$ cat config.mk
export PLATFORM = asap7
export DESIGN_NAME = data_controller
export DESIGN_NICKNAME = d
export VERILOG_FILES = /design/src/rtl/wino_pkg.sv /design/src/rtl/tile_scan_counter.sv /design/src/rtl/data_controller.sv
export SDC_FILE = /design/constraint.sdc
export NUM_CORES = 1
export LEC_CHECK = 0
export BUFFER_PORTS_ARGS = -buffer_cell BUFx2_ASAP7_75t_R
export CAP_MARGIN = 30
export CORE_AREA = 2 2 21.7 14.1
export CORNER = WC
export CTS_CLUSTER_DIAMETER = 10
export DETAILED_ROUTE_END_ITERATION = 10
export DIE_AREA = 0 0 23.7 16.1
export PLACE_DENSITY = 0.69
export RECOVER_POWER = 100
export SLEW_MARGIN = 0
export SYNTH_ARGS = -nofsm -noshare
export SYNTH_HDL_FRONTEND = slang
export SYNTH_SLANG_ARGS = --single-unit
$ cat constraint.sdc
# times in ps, capacitances in fF
create_clock -name clk -period 750 [get_ports clk]
set_input_delay 75 -clock clk [delete_from_list [all_inputs] [get_ports clk]]
set_output_delay 75 -clock clk [all_outputs]
set_load 2 [all_outputs]
$ cat src/rtl/wino_pkg.sv
// Shared types and Winograd tile geometry for the data-controller datapath.
// F(2,3) uses 4x4 input tiles stepping by 2; F(4,3) uses 6x6 tiles stepping by 4.
package wino_pkg;

    typedef enum logic [2:0] {
        StIdle,
        StLoad,
        StReady,
        StStream,
        StDone
    } state_e;

    typedef enum logic {
        SizeF23 = 1'b0,
        SizeF43 = 1'b1
    } size_type_e;

    localparam int unsigned TileF23  = 4;
    localparam int unsigned StepF23  = 2;
    localparam int unsigned ShiftF23 = 1;
    localparam int unsigned TileF43  = 6;
    localparam int unsigned StepF43  = 4;
    localparam int unsigned ShiftF43 = 2;

endpackage

$ cat src/rtl/tile_scan_counter.sv
// 2-D tile origin stepper: walks origins row-major over the feature map and
// flags the final tile and tiles that overhang the image edge.
module tile_scan_counter
    import wino_pkg::*;
#(
    parameter int unsigned DIM_W = 9
) (
    input  logic             clk,
    input  logic             reset,
    input  logic             size_type_i,
    input  logic [DIM_W-1:0] width_i,
    input  logic [DIM_W-1:0] height_i,
    input  logic             clear_i,
    input  logic             advance_i,
    output logic [DIM_W-1:0] x_o,
    output logic [DIM_W-1:0] y_o,
    output logic             last_o,
    output logic             partial_o,
    output logic             empty_o
);

    logic [DIM_W-1:0] x_q, x_d, y_q, y_d;
    logic [DIM_W-1:0] xi_q, xi_d, yi_q, yi_d;
    logic [DIM_W-1:0] step;
    logic [DIM_W:0]   tile_w, nx, ny;
    logic             last_col, last_row;

    // ceil((dim-2)/STEP) via add-and-shift; the extra bit keeps the sum from wrapping.
    function automatic logic [DIM_W:0] tiles_per_axis(input logic [DIM_W-1:0] dim,
                                                      input logic f43);
        logic [DIM_W:0] num;
        num = {1'b0, dim} - (DIM_W+1)'(2);
        if (dim < DIM_W'(3)) begin
            return '0;
        end
        if (f43) begin
            return (num + (DIM_W+1)'(StepF43 - 1)) >> ShiftF43;
        end
        return (num + (DIM_W+1)'(StepF23 - 1)) >> ShiftF23;
    endfunction

    always_comb begin
        step   = (size_type_i == SizeF43) ? DIM_W'(StepF43) : DIM_W'(StepF23);
        tile_w = (size_type_i == SizeF43) ? (DIM_W+1)'(TileF43) : (DIM_W+1)'(TileF23);
        nx     = tiles_per_axis(width_i, size_type_i);
        ny     = tiles_per_axis(height_i, size_type_i);

        last_col = ({1'b0, xi_q} + (DIM_W+1)'(1)) == nx;
        last_row = ({1'b0, yi_q} + (DIM_W+1)'(1)) == ny;

        x_d  = x_q;
        y_d  = y_q;
        xi_d = xi_q;
        yi_d = yi_q;
        if (clear_i) begin
            x_d  = '0;
            y_d  = '0;
            xi_d = '0;
            yi_d = '0;
        end else if (advance_i) begin
            if (last_col) begin
                x_d  = '0;
                xi_d = '0;
                y_d  = y_q + step;
                yi_d = yi_q + DIM_W'(1);
            end else begin
                x_d  = x_q + step;
                xi_d = xi_q + DIM_W'(1);
            end
        end
    end

    always_ff @(posedge clk) begin
        if (reset) begin
            x_q  <= '0;
            y_q  <= '0;
            xi_q <= '0;
            yi_q <= '0;
        end else begin
            x_q  <= x_d;
            y_q  <= y_d;
            xi_q <= xi_d;
            yi_q <= yi_d;
        end
    end

    assign x_o       = x_q;
    assign y_o       = y_q;
    assign last_o    = last_col & last_row;
    assign partial_o = (({1'b0, x_q} + tile_w) > {1'b0, width_i}) ||
                       (({1'b0, y_q} + tile_w) > {1'b0, height_i});
    assign empty_o   = (nx == '0) || (ny == '0);

endmodule

$ cat src/rtl/data_controller.sv
// Responder side of the main-controller handshake: loads one input channel,
// then streams Winograd tile origins to the PE array on a start edge.
module data_controller
    import wino_pkg::*;
#(
    parameter int unsigned ID_W  = 4,
    parameter int unsigned DIM_W = 9
) (
    input  logic             clk,
    input  logic             reset,
    input  logic             cfg_wen_i,
    input  logic [DIM_W-1:0] total_width_i,
    input  logic [DIM_W-1:0] total_height_i,
    input  logic             total_size_type_i,
    input  logic             data_prepare_i,
    input  logic             data_start_i,
    input  logic [ID_W-1:0]  data_id_i,
    output logic             data_ready_o,
    output logic             data_complete_o,
    output logic             load_req_o,
    output logic [ID_W-1:0]  load_id_o,
    input  logic             load_done_i,
    output logic             tile_valid_o,
    input  logic             tile_ready_i,
    output logic [DIM_W-1:0] tile_x_o,
    output logic [DIM_W-1:0] tile_y_o,
    output logic             tile_last_o,
    output logic             tile_partial_o
);

    state_e           state_q, state_d;
    logic             start_q, start_rise;
    logic [DIM_W-1:0] width_q, width_d, height_q, height_d;
    logic             size_type_q, size_type_d;
    logic [ID_W-1:0]  load_id_q, load_id_d;
    logic             load_req_q, load_req_d;
    logic             ready_q, ready_d;
    logic             complete_q, complete_d;
    logic             valid_q, valid_d;
    logic             scan_clear, scan_advance, accept;
    logic [DIM_W-1:0] scan_x, scan_y;
    logic             scan_last, scan_partial, scan_empty;

    assign start_rise = data_start_i & ~start_q;
    assign accept     = valid_q & tile_ready_i;

    always_comb begin
        state_d      = state_q;
        load_id_d    = load_id_q;
        width_d      = width_q;
        height_d     = height_q;
        size_type_d  = size_type_q;
        scan_clear   = 1'b0;
        scan_advance = 1'b0;

        if (cfg_wen_i && (state_q == StIdle || state_q == StDone)) begin
            width_d     = total_width_i;
            height_d    = total_height_i;
            size_type_d = total_size_type_i;
        end

        unique case (state_q)
            StIdle, StDone: begin
                if (data_prepare_i) begin
                    state_d   = StLoad;
                    load_id_d = data_id_i;
                end
            end
            StLoad: begin
                if (load_done_i) state_d = StReady;
            end
            StReady: begin
                if (start_rise) begin
                    scan_clear = 1'b1;
                    state_d    = scan_empty ? StDone : StStream;
                end
            end
            StStream: begin
                scan_advance = accept;
                if (accept && scan_last) state_d = StDone;
            end
            default: state_d = StIdle;
        endcase

        // Outputs are registered from the next state so they line up with it.
        load_req_d = (state_d == StLoad) && (state_q != StLoad);
        ready_d    = (state_d == StReady);
        valid_d    = (state_d == StStream);
        complete_d = (state_d == StDone);
    end

    always_ff @(posedge clk) begin
        if (reset) begin
            state_q     <= StIdle;
            start_q     <= 1'b0;
            width_q     <= '0;
            height_q    <= '0;
            size_type_q <= 1'b0;
            load_id_q   <= '0;
            load_req_q  <= 1'b0;
            ready_q     <= 1'b0;
            complete_q  <= 1'b0;
            valid_q     <= 1'b0;
        end else begin
            state_q     <= state_d;
            start_q     <= data_start_i;
            width_q     <= width_d;
            height_q    <= height_d;
            size_type_q <= size_type_d;
            load_id_q   <= load_id_d;
            load_req_q  <= load_req_d;
            ready_q     <= ready_d;
            complete_q  <= complete_d;
            valid_q     <= valid_d;
        end
    end

    tile_scan_counter #(
        .DIM_W(DIM_W)
    ) u_scan (
        .clk        (clk),
        .reset      (reset),
        .size_type_i(size_type_q),
        .width_i    (width_q),
        .height_i   (height_q),
        .clear_i    (scan_clear),
        .advance_i  (scan_advance),
        .x_o        (scan_x),
        .y_o        (scan_y),
        .last_o     (scan_last),
        .partial_o  (scan_partial),
        .empty_o    (scan_empty)
    );

    assign data_ready_o    = ready_q;
    assign data_complete_o = complete_q;
    assign load_req_o      = load_req_q;
    assign load_id_o       = load_id_q;
    assign tile_valid_o    = valid_q;
    // Tile fields read as zero whenever no tile is being offered.
    assign tile_x_o        = valid_q ? scan_x : '0;
    assign tile_y_o        = valid_q ? scan_y : '0;
    assign tile_last_o     = valid_q & scan_last;
    assign tile_partial_o  = valid_q & scan_partial;

endmodule

; Word level (Yosys, flattened, before mapping)
; Cells that the tools add are included.
[op_classes]
add_sub_neg = 14
n_lt_le_gt_ge = 4
eq_ne = 11
mux = 28
bitwise_logic = 6
n_reduce_logical = 13
[op_table]
columns = operator, n
row1 = $mux 10, 8
row2 = $mux 9, 4
row3 = $add 10x1->10 const B, 2
row4 = $add 10x2->10 const B, 2
row5 = $add 9x1->10 const B, 2
row6 = $add 9x10->10, 2
row7 = $eq 10x10->1, 2
row8 = $gt 10x9->1, 2
row9 = $logic_not 10->1, 2
row10 = $sub 9x2->10 const B, 2
row11 = $add 9x1->9 const B, 2
row12 = $add 9x9->9, 2
row13 = $lt 9x2->1 const B, 2
row14 = $mux 3, 6
row15 = $eq 3x2->1 const B, 4
row16 = $pmux 3 s4, 1
row17 = $mux 1, 8
row18 = $eq 3x1->1 const B, 2
row19 = $eq 3x3->1 const B, 2
row20 = $and 1x1->1, 5
row21 = $reduce_and 2->1, 2
row22 = $reduce_or 2->1, 2
row23 = $logic_and 1x1->1, 3
row24 = $logic_not 3->1, 1
row25 = other kinds (4), 6
[totals]
reg_bits = 67
inputBits = 30

; Longest topological paths before layout
; Gate-level depths: netlist of run 1.
[depth]
word_depth = 12
mapped_depth = 12
mapped_depth_nobuf = 8

; By module
; A second synthesis of run 1 with hierarchy kept.
[hier_totals]
hier_cells = 681
area_unflattened_um2 = 82.392
[by_module_without_submodules]
columns = module, instances, cells_per_inst, area_each_um2, seq_area_each_um2
row1 = tile_scan_counter, 1, 493, 58.582, 9.914
row2 = data_controller, 1, 188, 23.809, 8.748

; Worst setup path before layout of run 1
; No wires, ideal clock.
[synth_timing]
path_type = register to register
startpoint = reg width_q[4]
endpoint = reg u_scan.y_q[3], in the netlist u_scan.y_o[3]
setup_time_ps = 26.8
arrival_ps = 622.6
setup_slack_ps = 100.6
stages_incl_launch_ff = 13
cell_sequence = DFFHQNx1 BUFx2 AND3x1 AND3x1 BUFx2 AO21x1 XNOR2x2 AOI211x1 AND5x1 BUFx2 AND4x1 OA211x2 BUFx6f
[synth_between]
elab_chain_len = 7
elab_cells_between_ends = 10
classes_between = add/sub: 3 / order compare: 1 / eq/ne: 1 / mux: 4 / reduce/logical: 1
[synth_lines]
columns = item, line
row1 = from (decl), data_controller.sv:33  ; logic [DIM_W-1:0] width_q, width_d, height_q, height_d;
row2 = from (signal assigned), data_controller.sv:107  ; width_q <= width_d;
row3 = $sub 9x2->10, tile_scan_counter.sv:32  ; num = {1'b0, dim} - (DIM_W+1)'(2);
row4 = $add 10x2->10, tile_scan_counter.sv:37  ; return (num + (DIM_W+1)'(StepF43 - 1)) >> ShiftF43;
row5 = $mux 10, tile_scan_counter.sv:36  ; if (f43) begin
row6 = $mux 10, tile_scan_counter.sv:39  ; return (num + (DIM_W+1)'(StepF23 - 1)) >> ShiftF23;
row7 = $mux 10 *, tile_scan_counter.sv:36
row8 = $eq 10x10->1 *, tile_scan_counter.sv:48  ; last_col = ({1'b0, xi_q} + (DIM_W+1)'(1)) == nx;
row9 = $reduce_and 2->1 (no line) *, n/a
row10 = to (signal assigned), tile_scan_counter.sv:81  ; y_q <= y_d;
row11 = to (decl), tile_scan_counter.sv:22  ; logic [DIM_W-1:0] x_q, x_d, y_q, y_d;
; Every way passes the cells marked *; elsewhere a longest branch is shown, timed or not.
; A chain may end at the register's enable or synchronous reset.

; Worst setup path after layout of run 1
[layout_timing]
startpoint = reg size_type_q
endpoint = out tile_last_o
[layout_between]
elab_chain_len = 7
elab_cells_between_ends = 13
classes_between = eq/ne: 2 / mux: 9 / bitwise: 2
[layout_lines]
columns = item, line
row1 = from (decl), data_controller.sv:34  ; logic size_type_q, size_type_d;
row2 = from (signal assigned), data_controller.sv:109  ; size_type_q <= size_type_d;
row3 = $mux 1 (2 in a row), tile_scan_counter.sv:36
row4 = $mux 10, tile_scan_counter.sv:39
row5 = $mux 10, tile_scan_counter.sv:36
row6 = $eq 10x10->1 (on tied branches), "tile_scan_counter.sv:48, tile_scan_counter.sv:49"
row7 = $and 1x1->1 *, tile_scan_counter.sv:89  ; assign last_o = last_col & last_row;
row8 = $and 1x1->1 *, data_controller.sv:143  ; assign tile_last_o = valid_q & scan_last;
row9 = to (decl), data_controller.sv:27  ; output logic tile_last_o,
; Every way passes the cells marked *; elsewhere a longest branch is shown, timed or not. The select of a mux whose other input is x is not followed.

==> impl_metrics.env, run 1 <==
export IMPL_fin_setup_tns_ps=-21.0
export IMPL_yosysUniqueCellTypes=42
export IMPL_worst_path_buf_inv=3
export IMPL_grt_pass1_wl_um=3380
export IMPL_crit_path_frequent_cell="AND4x1"
export IMPL_cts_tree="done"
export IMPL_clock_skew_ps=7.02
export IMPL_routed_wl_um=2190
export IMPL_powerDensity_nw_per_um2=3220
export IMPL_dpl_cell_area_um2=93.4
export IMPL_status="complete, but fails checks"
export IMPL_multiInputGateArea_um2=63.3
export IMPL_drt_wirelength_per_cell_um=2.34
export IMPL_ys_async_sr_fraction_pct=0
export IMPL_worstSetupEndpointType="output port"
export IMPL_p_leak_uw=1.25
export IMPL_synth_avg_cell_area_um2=0.116
export IMPL_num_vias=7722
export IMPL_max_cap_viol_count=0
export IMPL_p_sw_uw=117
export IMPL_critical_path_class="reg -> out"
export IMPL_initial_utilization_pct=39.4
export IMPL_synth_area_leaders="DFFHQNx1 20%, BUFx2 6.2%, OA211x2 6.1%, OR3x1 5.9%, XNOR2x2 5.4%"
export IMPL_pwr_share_clk_pct=20.3
export IMPL_clk_latency_ps=95
export IMPL_layout_setup_ws_ps=-17.4
export IMPL_design_area_um2=100
export IMPL_cp_start_kind="flip-flop"
export IMPL_drive_above_1_share_pct=40.0
export IMPL_grt_use_total_pct=6.72
export IMPL_grt_max_degree=29
export IMPL_die_area_um2=382
export IMPL_yosys_top_cells_count="78 x BUFx2, 64 x DFFHQNx1, 62 x OR3x1"
export IMPL_critPathMaxStageDelay_ps=120
export IMPL_netlist_area_leader_share_pct=20.3
export IMPL_cp_max_fo=14
export IMPL_path_cells="BUFx2 -> BUFx4 -> AOI22x1 -> OA211x2 -> OR3x1 -> AOI211x1 -> AND4x1 -> AND4x1 -> AND5x1 -> BUFx3"
export IMPL_die_h_um=16.1
export IMPL_h_tree_depth=3
export IMPL_dp_hpwl_um=1640
export IMPL_ys_warn_count=1
export IMPL_swShare_pct=36.3
export IMPL_vdd_drop_max_mv=0.984
export IMPL_synth_area_leader_cell="DFFHQNx1"
export IMPL_hold_path_class="in -> reg"
export IMPL_clock_path_buffers=2
export IMPL_synth_most_common_cell="BUFx2"
export IMPL_required_ps=675
export IMPL_hold_violations=0
export IMPL_tightest_slew_ps=234
export IMPL_cts_buffers=9
export IMPL_nets=875
export IMPL_synth_flop_cell="DFFHQNx1"
export IMPL_n_antenna_cell=0
export IMPL_first_pass_iters=4
export IMPL_cell_internal_pwr_uw=204
export IMPL_ys_seq_area_share_pct=20.3
export IMPL_min_period_over_period_pct=102
export IMPL_drc_errors=0
export IMPL_finalNonFillerCells=936
export IMPL_placementRows=44
export IMPL_slew_headroom_pct=26.7
export IMPL_drt_iter0_markers=239
export IMPL_rrSetupSlack_ps=28
export IMPL_setup_viol=2
export IMPL_nFillCells=1124
export IMPL_drv_slew=0
export IMPL_core_area_um2=233
export IMPL_placed_cells=876
export IMPL_gp_congestion=0.586
export IMPL_die_w_um=23.7
export IMPL_grt_pass1_vias=6456
export IMPL_clkTransAtPathRegs_ps=31
export IMPL_ios=58
export IMPL_slowest_stage="DFFHQNx2"
export IMPL_portBuffers=55
export IMPL_ant_nets=0
export IMPL_synth_seq_cells=64
export IMPL_regArea_um2=18.7
export IMPL_fmax_ghz=1.30
export IMPL_root_buffer="BUFx4"
export IMPL_p_comb_share_pct=50.3
export IMPL_synthCells=794
export IMPL_fin_crit_ps=767
export IMPL_grt_overflow=0
export IMPL_critical_path_arrival_ps=692
export IMPL_cts_num_sinks=64
export IMPL_vias_per_cell=8.25
export IMPL_cpLargestDelayFamily="simple AND/OR/NAND/NOR gates"
export IMPL_seqPwrFrac_pct=29.4
export IMPL_violations="setup timing"
export IMPL_synth_area_um2=91.9
export IMPL_rsz0062_at_grt="true"
export IMPL_area_growth_pct=9.13
==> registers in the layout (all words and copies together), names as in the netlist <==
name / flops
u_scan.yi_q: 9
u_scan.y_o: 8
tile_valid_o: 1
height_q: 9
width_q: 9
start_q: 1
size_type_q: 1
data_ready_o: 1
u_scan.x_o: 8
state_q: 3
u_scan.xi_q: 9
load_id_o: 4
load_req_o: 1
==> worst paths after layout <==
check                                   start                          end  depth (start not counted)
setup / recovery     size_type_q$_SDFFE_PP0P_                  tile_last_o                         10
hold reg to reg   u_scan.xi_q[3]$_SDFFE_PP0P_  u_scan.xi_q[3]$_SDFFE_PP0P_                          2
hold / removal                   data_start_i           start_q$_SDFF_PP0_                          2
setup reg to reg      width_q[2]$_SDFFE_PP0P_  u_scan.xi_q[6]$_SDFFE_PP0P_                         10
==> layout by cell type (no fill, tap or decap), drive strengths merged, types with 2 or more instances in the layout <==
| master | count |
|---|---|
| AND2 | 23 |
| AND3 | 31 |
| AND4 | 25 |
| AND5 | 22 |
| AO21 | 57 |
| AO211 | 2 |
| AO22 | 3 |
| AO221 | 7 |
| AO31 | 3 |
| AO32 | 7 |
| AOI21 | 17 |
| AOI211 | 6 |
| AOI22 | 6 |
| AOI221 | 3 |
| BUF | 149 |
| DFFHQN | 64 |
| INV | 59 |
| NAND2 | 45 |
| NAND3 | 4 |
| NOR2 | 49 |
| NOR3 | 8 |
| OA21 | 24 |
| OA211 | 48 |
| OA22 | 2 |
| OAI21 | 20 |
| OR2 | 19 |
| OR3 | 62 |
| OR4 | 15 |
| OR5 | 16 |
| TIELO | 2 |
| XNOR2 | 32 |
| XOR2 | 15 |
==> kinds of logic (layout without fill, tap and decap cells) <==
family,Yosys count,count (layout),share of synthesized area [%]
XOR/XNOR,47,47,8.22
AO/OA/AOI/OAI,208,208,26.2
AND/OR/NAND/NOR,319,319,33.8
flip-flops,64,64,20.3
buffers and inverters,155,208,11.5
other,1,2,0.0476
==> stage by stage <==
| step | power (uW) | hold WS [ps] | utilization (%) | worst slack (ps) |
|---|---|---|---|---|
| 4_1_cts | 321 | 14.5 | 42.8 | -12.0 |
| 3_5_place_dp | 246 | 114 | 40.1 | 57.4 |
| 3_3_place_gp | 246 | 113 | 40.1 | 65.5 |
| 2_1_floorplan | 236 | 86.0 | - | 101 |
| 5_1_grt | 334 | 10.6 | 43.0 | -34.1 |
| 6_report | 323 | 17.1 | 43.0 | -17.4 |
==> timing repair <==
action / in CTS / in global routing
hold buffers: 0 / 0
pin swaps: 14 / 10
endpoints found under the setup margin: 2 / 2
cloned: 2 / 0
setup buffers: 37 / 7
resized for setup: 28 / 4
==> power by group through the flow <==
stage          sequential, uW  combinational [uW]  clock (uW)
2_1_floorplan            95.2                 140           0
3_3_place_gp             98.2                 148           0
3_5_place_dp             98.4                 148           0
4_1_cts                  94.9                 160        65.9
5_1_grt                  95.4                 169        68.9
6_report                 95.0                 162        65.6
==> routing by layer <==
layer / wire (um) / GRT usage (%)
M6: 0 / 0
M2: 938 / 18.2
M5: 38 / 1.12
M4: 333 / 3.00
M3: 876 / 10.7
M7: 0 / 0
==> cell type report <==
| type | instances | area share, % |
|---|---|---|
| multi-input cells | 574 | 63.1 |
| flip-flops and latches | 64 | 18.7 |
| repair buffers | 136 | 11.1 |
| inverters | 58 | 2.56 |
| well taps | 88 | 2.56 |
| clock buffers | 13 | 1.79 |
| tie cells | 2 | 0.0873 |
| clock inverters | 1 | 0.0727 |
(Power assumes the default switching activity.)
==> inputs of run 2 (changes only) <==
- SETUP_SLACK_MARGIN: not set -> 50.0
==> run 2 against run 1 <==
- wire length about the same
- power hardly changed
- fmax grew 0.39%
- the run still ends with setup timing unresolved
==> impl_metrics.env, run 2 (synthesis results as in run 1) <==
export IMPL_worstSetupEndpointType="output port"
export IMPL_cts_num_sinks=64
export IMPL_core_area_um2=233
export IMPL_drc_errors=0
export IMPL_grt_pass1_vias=6456
export IMPL_drt_iter0_markers=237
export IMPL_status="complete, but fails checks"
export IMPL_routed_wl_um=2190
export IMPL_cts_tree="done"
export IMPL_p_leak_uw=1.25
export IMPL_portBuffers=55
export IMPL_placementRows=44
export IMPL_setup_viol=2
export IMPL_critical_path_arrival_ps=689
export IMPL_initial_utilization_pct=39.4
export IMPL_slew_headroom_pct=26.9
export IMPL_tightest_slew_ps=234
export IMPL_required_ps=675
export IMPL_grt_pass1_wl_um=3380
export IMPL_worst_path_buf_inv=3
export IMPL_dpl_cell_area_um2=93.4
export IMPL_hold_path_class="in -> reg"
export IMPL_num_vias=7703
export IMPL_m2Wirelength_um=946
export IMPL_design_area_um2=100
export IMPL_ctsHoldBuffers=0
export IMPL_die_h_um=16.1
export IMPL_fmax_ghz=1.31
export IMPL_layout_commonest_cell="BUFx2"
export IMPL_rrSetupSlack_ps=28
export IMPL_grt_max_degree=29
export IMPL_clkTransAtPathRegs_ps=31
export IMPL_worstSetupEndpoint="tile_last_o"
export IMPL_first_pass_iters=4
export IMPL_dr_wl_m3_um=882
export IMPL_route_m4_wl_um=320
export IMPL_max_cap_viol_count=0
export IMPL_hold_violations=0
export IMPL_violations="setup timing"
export IMPL_slowest_stage="DFFHQNx2"
export IMPL_critPathMaxStageDelay_ps=119
export IMPL_cp_max_fo=14
export IMPL_r2r_end="u_scan.xi_q[6]$_SDFFE_PP0P_"
export IMPL_gp_congestion=0.586
export IMPL_root_buffer="BUFx4"
export IMPL_die_area_um2=382
export IMPL_r2r_start="width_q[2]$_SDFFE_PP0P_"
export IMPL_n_antenna_cell=0
export IMPL_drv_slew=0
export IMPL_vias_per_cell=8.23
export IMPL_dp_slack_ps=57.4
export IMPL_clock_skew_ps=7.21
export IMPL_nets=875
export IMPL_fin_util_pct=43.0
export IMPL_drive_above_1_share_pct=40.0
export IMPL_regArea_um2=18.7
export IMPL_min_period_over_period_pct=102
export IMPL_cts_buffers=9
export IMPL_die_w_um=23.7
export IMPL_ios=58
export IMPL_layout_common_cells="114 x BUFx2, 61 x OR3x1, 59 x DFFHQNx1"
export IMPL_critical_path_class="reg -> out"
export IMPL_layout_setup_ws_ps=-14.4
export IMPL_ant_nets=0
export IMPL_powerDensity_nw_per_um2=3220
export IMPL_drt_wirelength_per_cell_um=2.33
export IMPL_path_cells="BUFx2 -> BUFx4 -> AOI22x1 -> OA211x2 -> OR3x1 -> AOI211x1 -> AND4x1 -> AND4x1 -> AND5x1 -> BUFx3"
export IMPL_vdd_drop_max_mv=0.984
export IMPL_crit_path_frequent_cell="AND4x1"
export IMPL_rsz0062_at_grt="true"
export IMPL_cp_startpoint="size_type_q$_SDFFE_PP0P_"
export IMPL_grt_overflow=0
export IMPL_dp_hpwl_um=1640
export IMPL_rr_worst_depth=10
export IMPL_multiInputGateArea_um2=63.3
export IMPL_clk_latency_ps=94
export IMPL_grt_use_total_pct=6.72
export IMPL_fin_crit_ps=764
export IMPL_cp_depth=10
export IMPL_nFillCells=1125
export IMPL_cp_start_kind="flip-flop"
export IMPL_area_growth_pct=9.13
export IMPL_h_tree_depth=3
export IMPL_clock_path_buffers=2
export IMPL_cpLargestDelayFamily="simple AND/OR/NAND/NOR gates"
## run 2: cell counts in the layout (fill, tap and decap cells not counted)
No cell type changed its count.
## run 2: repair_timing
action,4_1_cts,5_1_grt
gates cloned,2,0
pin swaps,14,10
setup endpoints to repair,2,3
setup buffers,37,7
gates resized for setup,28,5
## run 2: cell type report
type / instances / area share, %
Timing Repair Buffer: 136 / 11.1
Clock inverter: 1 / 0.0727
Multi-Input combinational cell: 574 / 63.1
Tie cell: 2 / 0.0873
Tap cell: 88 / 2.56
Inverter: 58 / 2.56
Clock buffer: 13 / 1.79
Sequential cell: 64 / 18.7
## run 2: layer usage
| layer | vias up | track usage, % | part of all wire, % |
|---|---|---|---|
| M1 | 2943 | - | - |
| M4 | 50 | 3.00 | 15 |
| M5 | 2 | 1.12 | 1.6 |
| M7 | - | 0 | 0 |
| M3 | 624 | 10.7 | 40 |
| M6 | 0 | 0 | 0 |
| M2 | 4084 | 18.2 | 43 |
## run 2: through the flow
step	setup TNS, ps	power, uW	hold WS [ps]	std cells
after floorplan	0	236	86.0	795
after global placement	0	246	113	876
after detailed placement	0	246	114	876
after CTS	-18.4	321	14.5	929
after global routing	-55.6	334	10.6	936
final	-15.3	323	17.6	936
## run 2: worst min-delay path by stage
stage	start	end	slack, ps	cells past startpoint
detailed placement	u_scan.xi_q[3]$_SDFFE_PP0P_	u_scan.xi_q[3]$_SDFFE_PP0P_	114	2
global placement	u_scan.xi_q[3]$_SDFFE_PP0P_	u_scan.xi_q[3]$_SDFFE_PP0P_	113	2
floorplan	data_start_i	start_q$_SDFF_PP0_	86	1
global route	data_start_i	start_q$_SDFF_PP0_	11	2
finish	data_start_i	start_q$_SDFF_PP0_	18	2
CTS	data_start_i	start_q$_SDFF_PP0_	14	2
## run 2: power by group
group	switching [uW]	internal (uW)
Sequential	7.11	87.7
Clock	29.7	35.8
Combinational	80.5	80.9
Total	117	204
## run 2: worst reg2reg max path: stages (launching register included)
cell and delay (ps):
DFFHQNx1 108, BUFx2 54, AND5x2 72, XNOR2x2 59
AND2x2 29, OR3x1 54, XNOR2x2 48, AND5x1 47
BUFx2 64, NAND2x1 87, AND5x1 80
==> inputs of run 3 (changes only) <==
- ABC_AREA: not set -> 1
- CORE_AREA: 2 2 21.7 14.1 -> 2 2 21.3 13.8
- DIE_AREA: 0 0 23.7 16.1 -> 0 0 23.3 15.8
==> run 3 against run 2 <==
- the flow still finishes with violations (setup timing)
- synthesized cell count down 2.5%
- area after synthesis down 4.5%
- clock-buffer cell count increased by 3
- clock power grew 39%
- fmax decreased by 0.82%
- clock skew rose by 0.16 ps
- power grew 0.86%
- final area down 0.10%
- critical path type unchanged
==> impl_metrics.env, run 3 <==
export IMPL_cts_num_sinks=64
export IMPL_synth_most_common_cell="INVx1"
export IMPL_hold_path_class="in -> reg"
export IMPL_path_cells="NAND2x2 -> NOR2x2 -> XOR2x2 -> INVx4 -> NAND3x2 -> NOR2x1 -> NAND2x1 -> AOI21x1 -> OR2x2 -> NAND3x1 -> NOR2x2 -> NAND2x2 -> NOR2x1 -> BUFx3"
export IMPL_n_antenna_cell=0
export IMPL_rsz0062_at_grt="true"
export IMPL_core_area_um2=223
export IMPL_cell_internal_pwr_uw=206
export IMPL_drive_above_1_share_pct=36.5
export IMPL_h_tree_depth=3
export IMPL_max_cap_viol_count=0
export IMPL_vias_per_cell=6.73
export IMPL_fmax_ghz=1.30
export IMPL_p_comb_share_pct=44.7
export IMPL_gp_congestion=0.580
export IMPL_rr_worst_depth=17
export IMPL_ant_nets=0
export IMPL_multiInputGateArea_um2=60.0
export IMPL_netlist_area_leader_share_pct=21.3
export IMPL_p_leak_uw=1.25
export IMPL_fin_util_pct=44.9
export IMPL_ys_seq_area_share_pct=21.3
export IMPL_die_area_um2=368
export IMPL_grt_use_total_pct=6.11
export IMPL_dp_slack_ps=27.3
export IMPL_grt_util_m2_pct=17.5
export IMPL_yosysUniqueCellTypes=36
export IMPL_synth_area_um2=87.7
export IMPL_area_growth_pct=14.2
export IMPL_placementRows=43
export IMPL_hold_violations=0
export IMPL_synth_seq_cells=64
export IMPL_portBuffers=55
export IMPL_required_ps=675
export IMPL_cts_buffers=9
export IMPL_hold_ws_ps=8.20
export IMPL_ios=58
export IMPL_layout_setup_ws_ps=-20.7
export IMPL_critical_path_arrival_ps=696
export IMPL_drc_errors=0
export IMPL_clkTransAtPathRegs_ps=38
export IMPL_synth_flop_cell="DFFHQNx1"
export IMPL_drt_iter0_markers=159
export IMPL_seqPwrFrac_pct=27.3
export IMPL_fin_crit_ps=771
export IMPL_layout_commonest_cell="BUFx2"
export IMPL_pwr_share_clk_pct=28.0
export IMPL_critical_path_class="reg -> out"
export IMPL_root_buffer="BUFx4"
export IMPL_drv_slew=0
export IMPL_clk_latency_ps=93
export IMPL_grt_overflow=0
export IMPL_layout_common_cells="123 x BUFx2, 101 x INVx1, 87 x NAND2x1"
export IMPL_p_sw_uw=119
export IMPL_setup_viol=11
export IMPL_grt_pass1_vias=5493
export IMPL_rrSetupSlack_ps=-6
export IMPL_status="complete, but fails checks"
export IMPL_cts_tree="done"
export IMPL_initial_utilization_pct=39.3
export IMPL_grt_max_degree=27
export IMPL_top_usage_layer="M2"
export IMPL_drt_wirelength_per_cell_um=1.94
export IMPL_first_pass_iters=3
export IMPL_r2r_start="width_q[1]$_SDFFE_PP0P_"
export IMPL_vdd_drop_max_mv=1.18
export IMPL_nets=899
export IMPL_nFillCells=1085
export IMPL_powerDensity_nw_per_um2=3250
export IMPL_min_period_over_period_pct=103
export IMPL_ys_async_sr_fraction_pct=0
export IMPL_synth_area_leader_cell="DFFHQNx1"
export IMPL_swShare_pct=36.5
export IMPL_routed_wl_um=1860
export IMPL_m4_usage_pct=3.11
export IMPL_synth_area_leaders="DFFHQNx1 21%, NAND2x1 9.2%, NOR2x1 8.8%, XOR2x2 8.8%, OAI21x1 8.2%"
export IMPL_clock_skew_ps=7.37
export IMPL_ctsHoldBuffers=0
export IMPL_placed_cells=889
export IMPL_critPathMaxStageDelay_ps=118
export IMPL_worstSetupEndpointType="output port"
export IMPL_grt_pass1_wl_um=2900
export IMPL_cp_start_kind="flip-flop"
export IMPL_die_w_um=23.3
export IMPL_whs_endpoint="state_q[0]$_SDFF_PP0_"
export IMPL_slowest_stage="DFFHQNx1"
export IMPL_hp_start="reset"
export IMPL_num_vias=6458
export IMPL_die_h_um=15.8
export IMPL_cp_max_fo=6
export IMPL_ys_warn_count=1
export IMPL_grt_use_m3_pct=8.85
export IMPL_whs_path_depth=2
export IMPL_finalNonFillerCells=960
export IMPL_regArea_um2=18.7
export IMPL_yosys_top_cells_count="106 x INVx1, 92 x NAND2x1, 88 x NOR2x1"
export IMPL_violations="setup timing"
export IMPL_synth_avg_cell_area_um2=0.113
export IMPL_r2r_end="u_scan.x_o[6]$_SDFFE_PP0P_"
export IMPL_synthCells=774
export IMPL_dp_hpwl_um=1490
export IMPL_clock_path_buffers=2
export IMPL_tightest_slew_ps=255
export IMPL_slew_headroom_pct=20.3
-- run 3: timing repair --
action | in CTS | in global routing
resized for setup | 14 | 22
cloned | 1 | 1
setup buffers | 23 | 30
endpoints found under the setup margin | 11 | 29
pin swaps | 16 | 25
-- run 3: critical path: cells and delay by family, from the launching register on --
| family | cells | cell delay [ps] |
|---|---|---|
| xor+xnor | 1 | 77 |
| buf+inv | 2 | 66 |
| compound gates | 1 | 26 |
| flops | 1 | 118 |
| simple gates | 10 | 311 |
-- run 3: cells by family (layout without fill, tap and decap cells) --
logic type / Yosys count / in the layout / share of synthesized area [%]
flops: 64 / 64 / 21.3
other cells: 1 / 2 / 0.0499
simple gates: 307 / 307 / 34.4
xor+xnor: 52 / 52 / 9.51
compound gates: 181 / 181 / 23.7
buf+inv: 167 / 266 / 10.8
fa+ha+maj: 2 / 2 / 0.299
-- run 3: worst max path at each step --
stage	start	endpoint	slack, ps	depth (start not counted)
floorplan	width_q[4]$_SDFFE_PP0P_	u_scan.x_o[7]$_SDFFE_PP0P_	119	14
global placement	width_q[1]$_SDFFE_PP0P_	tile_last_o	40	15
detailed placement	width_q[1]$_SDFFE_PP0P_	tile_last_o	27	15
CTS	width_q[1]$_SDFFE_PP0P_	tile_last_o	-23	14
global route	width_q[1]$_SDFFE_PP0P_	tile_last_o	-50	14
finish	width_q[1]$_SDFFE_PP0P_	tile_last_o	-21	14
-- run 3: final cells by class --
| type | instances | share of cell area, % |
|---|---|---|
| clock buffers | 16 | 2.82 |
| well taps | 86 | 2.50 |
| repair buffers | 141 | 11.1 |
| tie cells | 2 | 0.0874 |
| multi-input cells | 542 | 59.9 |
| flip-flops and latches | 64 | 18.7 |
| inverters | 109 | 4.97 |
-- run 3: power by group through the flow --
stage / Sequential [uW] / Combinational (uW) / Clock, uW
final: 88.9 / 146 / 91.1
after global routing: 89.2 / 153 / 94.3
after CTS: 88.9 / 138 / 91.7
after detailed placement: 92.4 / 131 / 0
after global placement: 92.3 / 130 / 0
after floorplan: 90.9 / 120 / 0
-- run 3: stage by stage --
stage	area [um2]	total power [uW]	TNS, ps
after global placement	92.0	223	0
final	100	326	-47.4
after detailed placement	92.0	224	0
after floorplan	87.7	211	0
after CTS	97.1	319	-22.7
after global routing	100	337	-444
-- run 3: per-layer routing --
layer | vias to the layer above | wire (um)
M7 | - | 0
M6 | 0 | 0
M5 | 0 | 19
M4 | 26 | 253
M3 | 361 | 683
M2 | 3426 | 905
M1 | 2645 | -
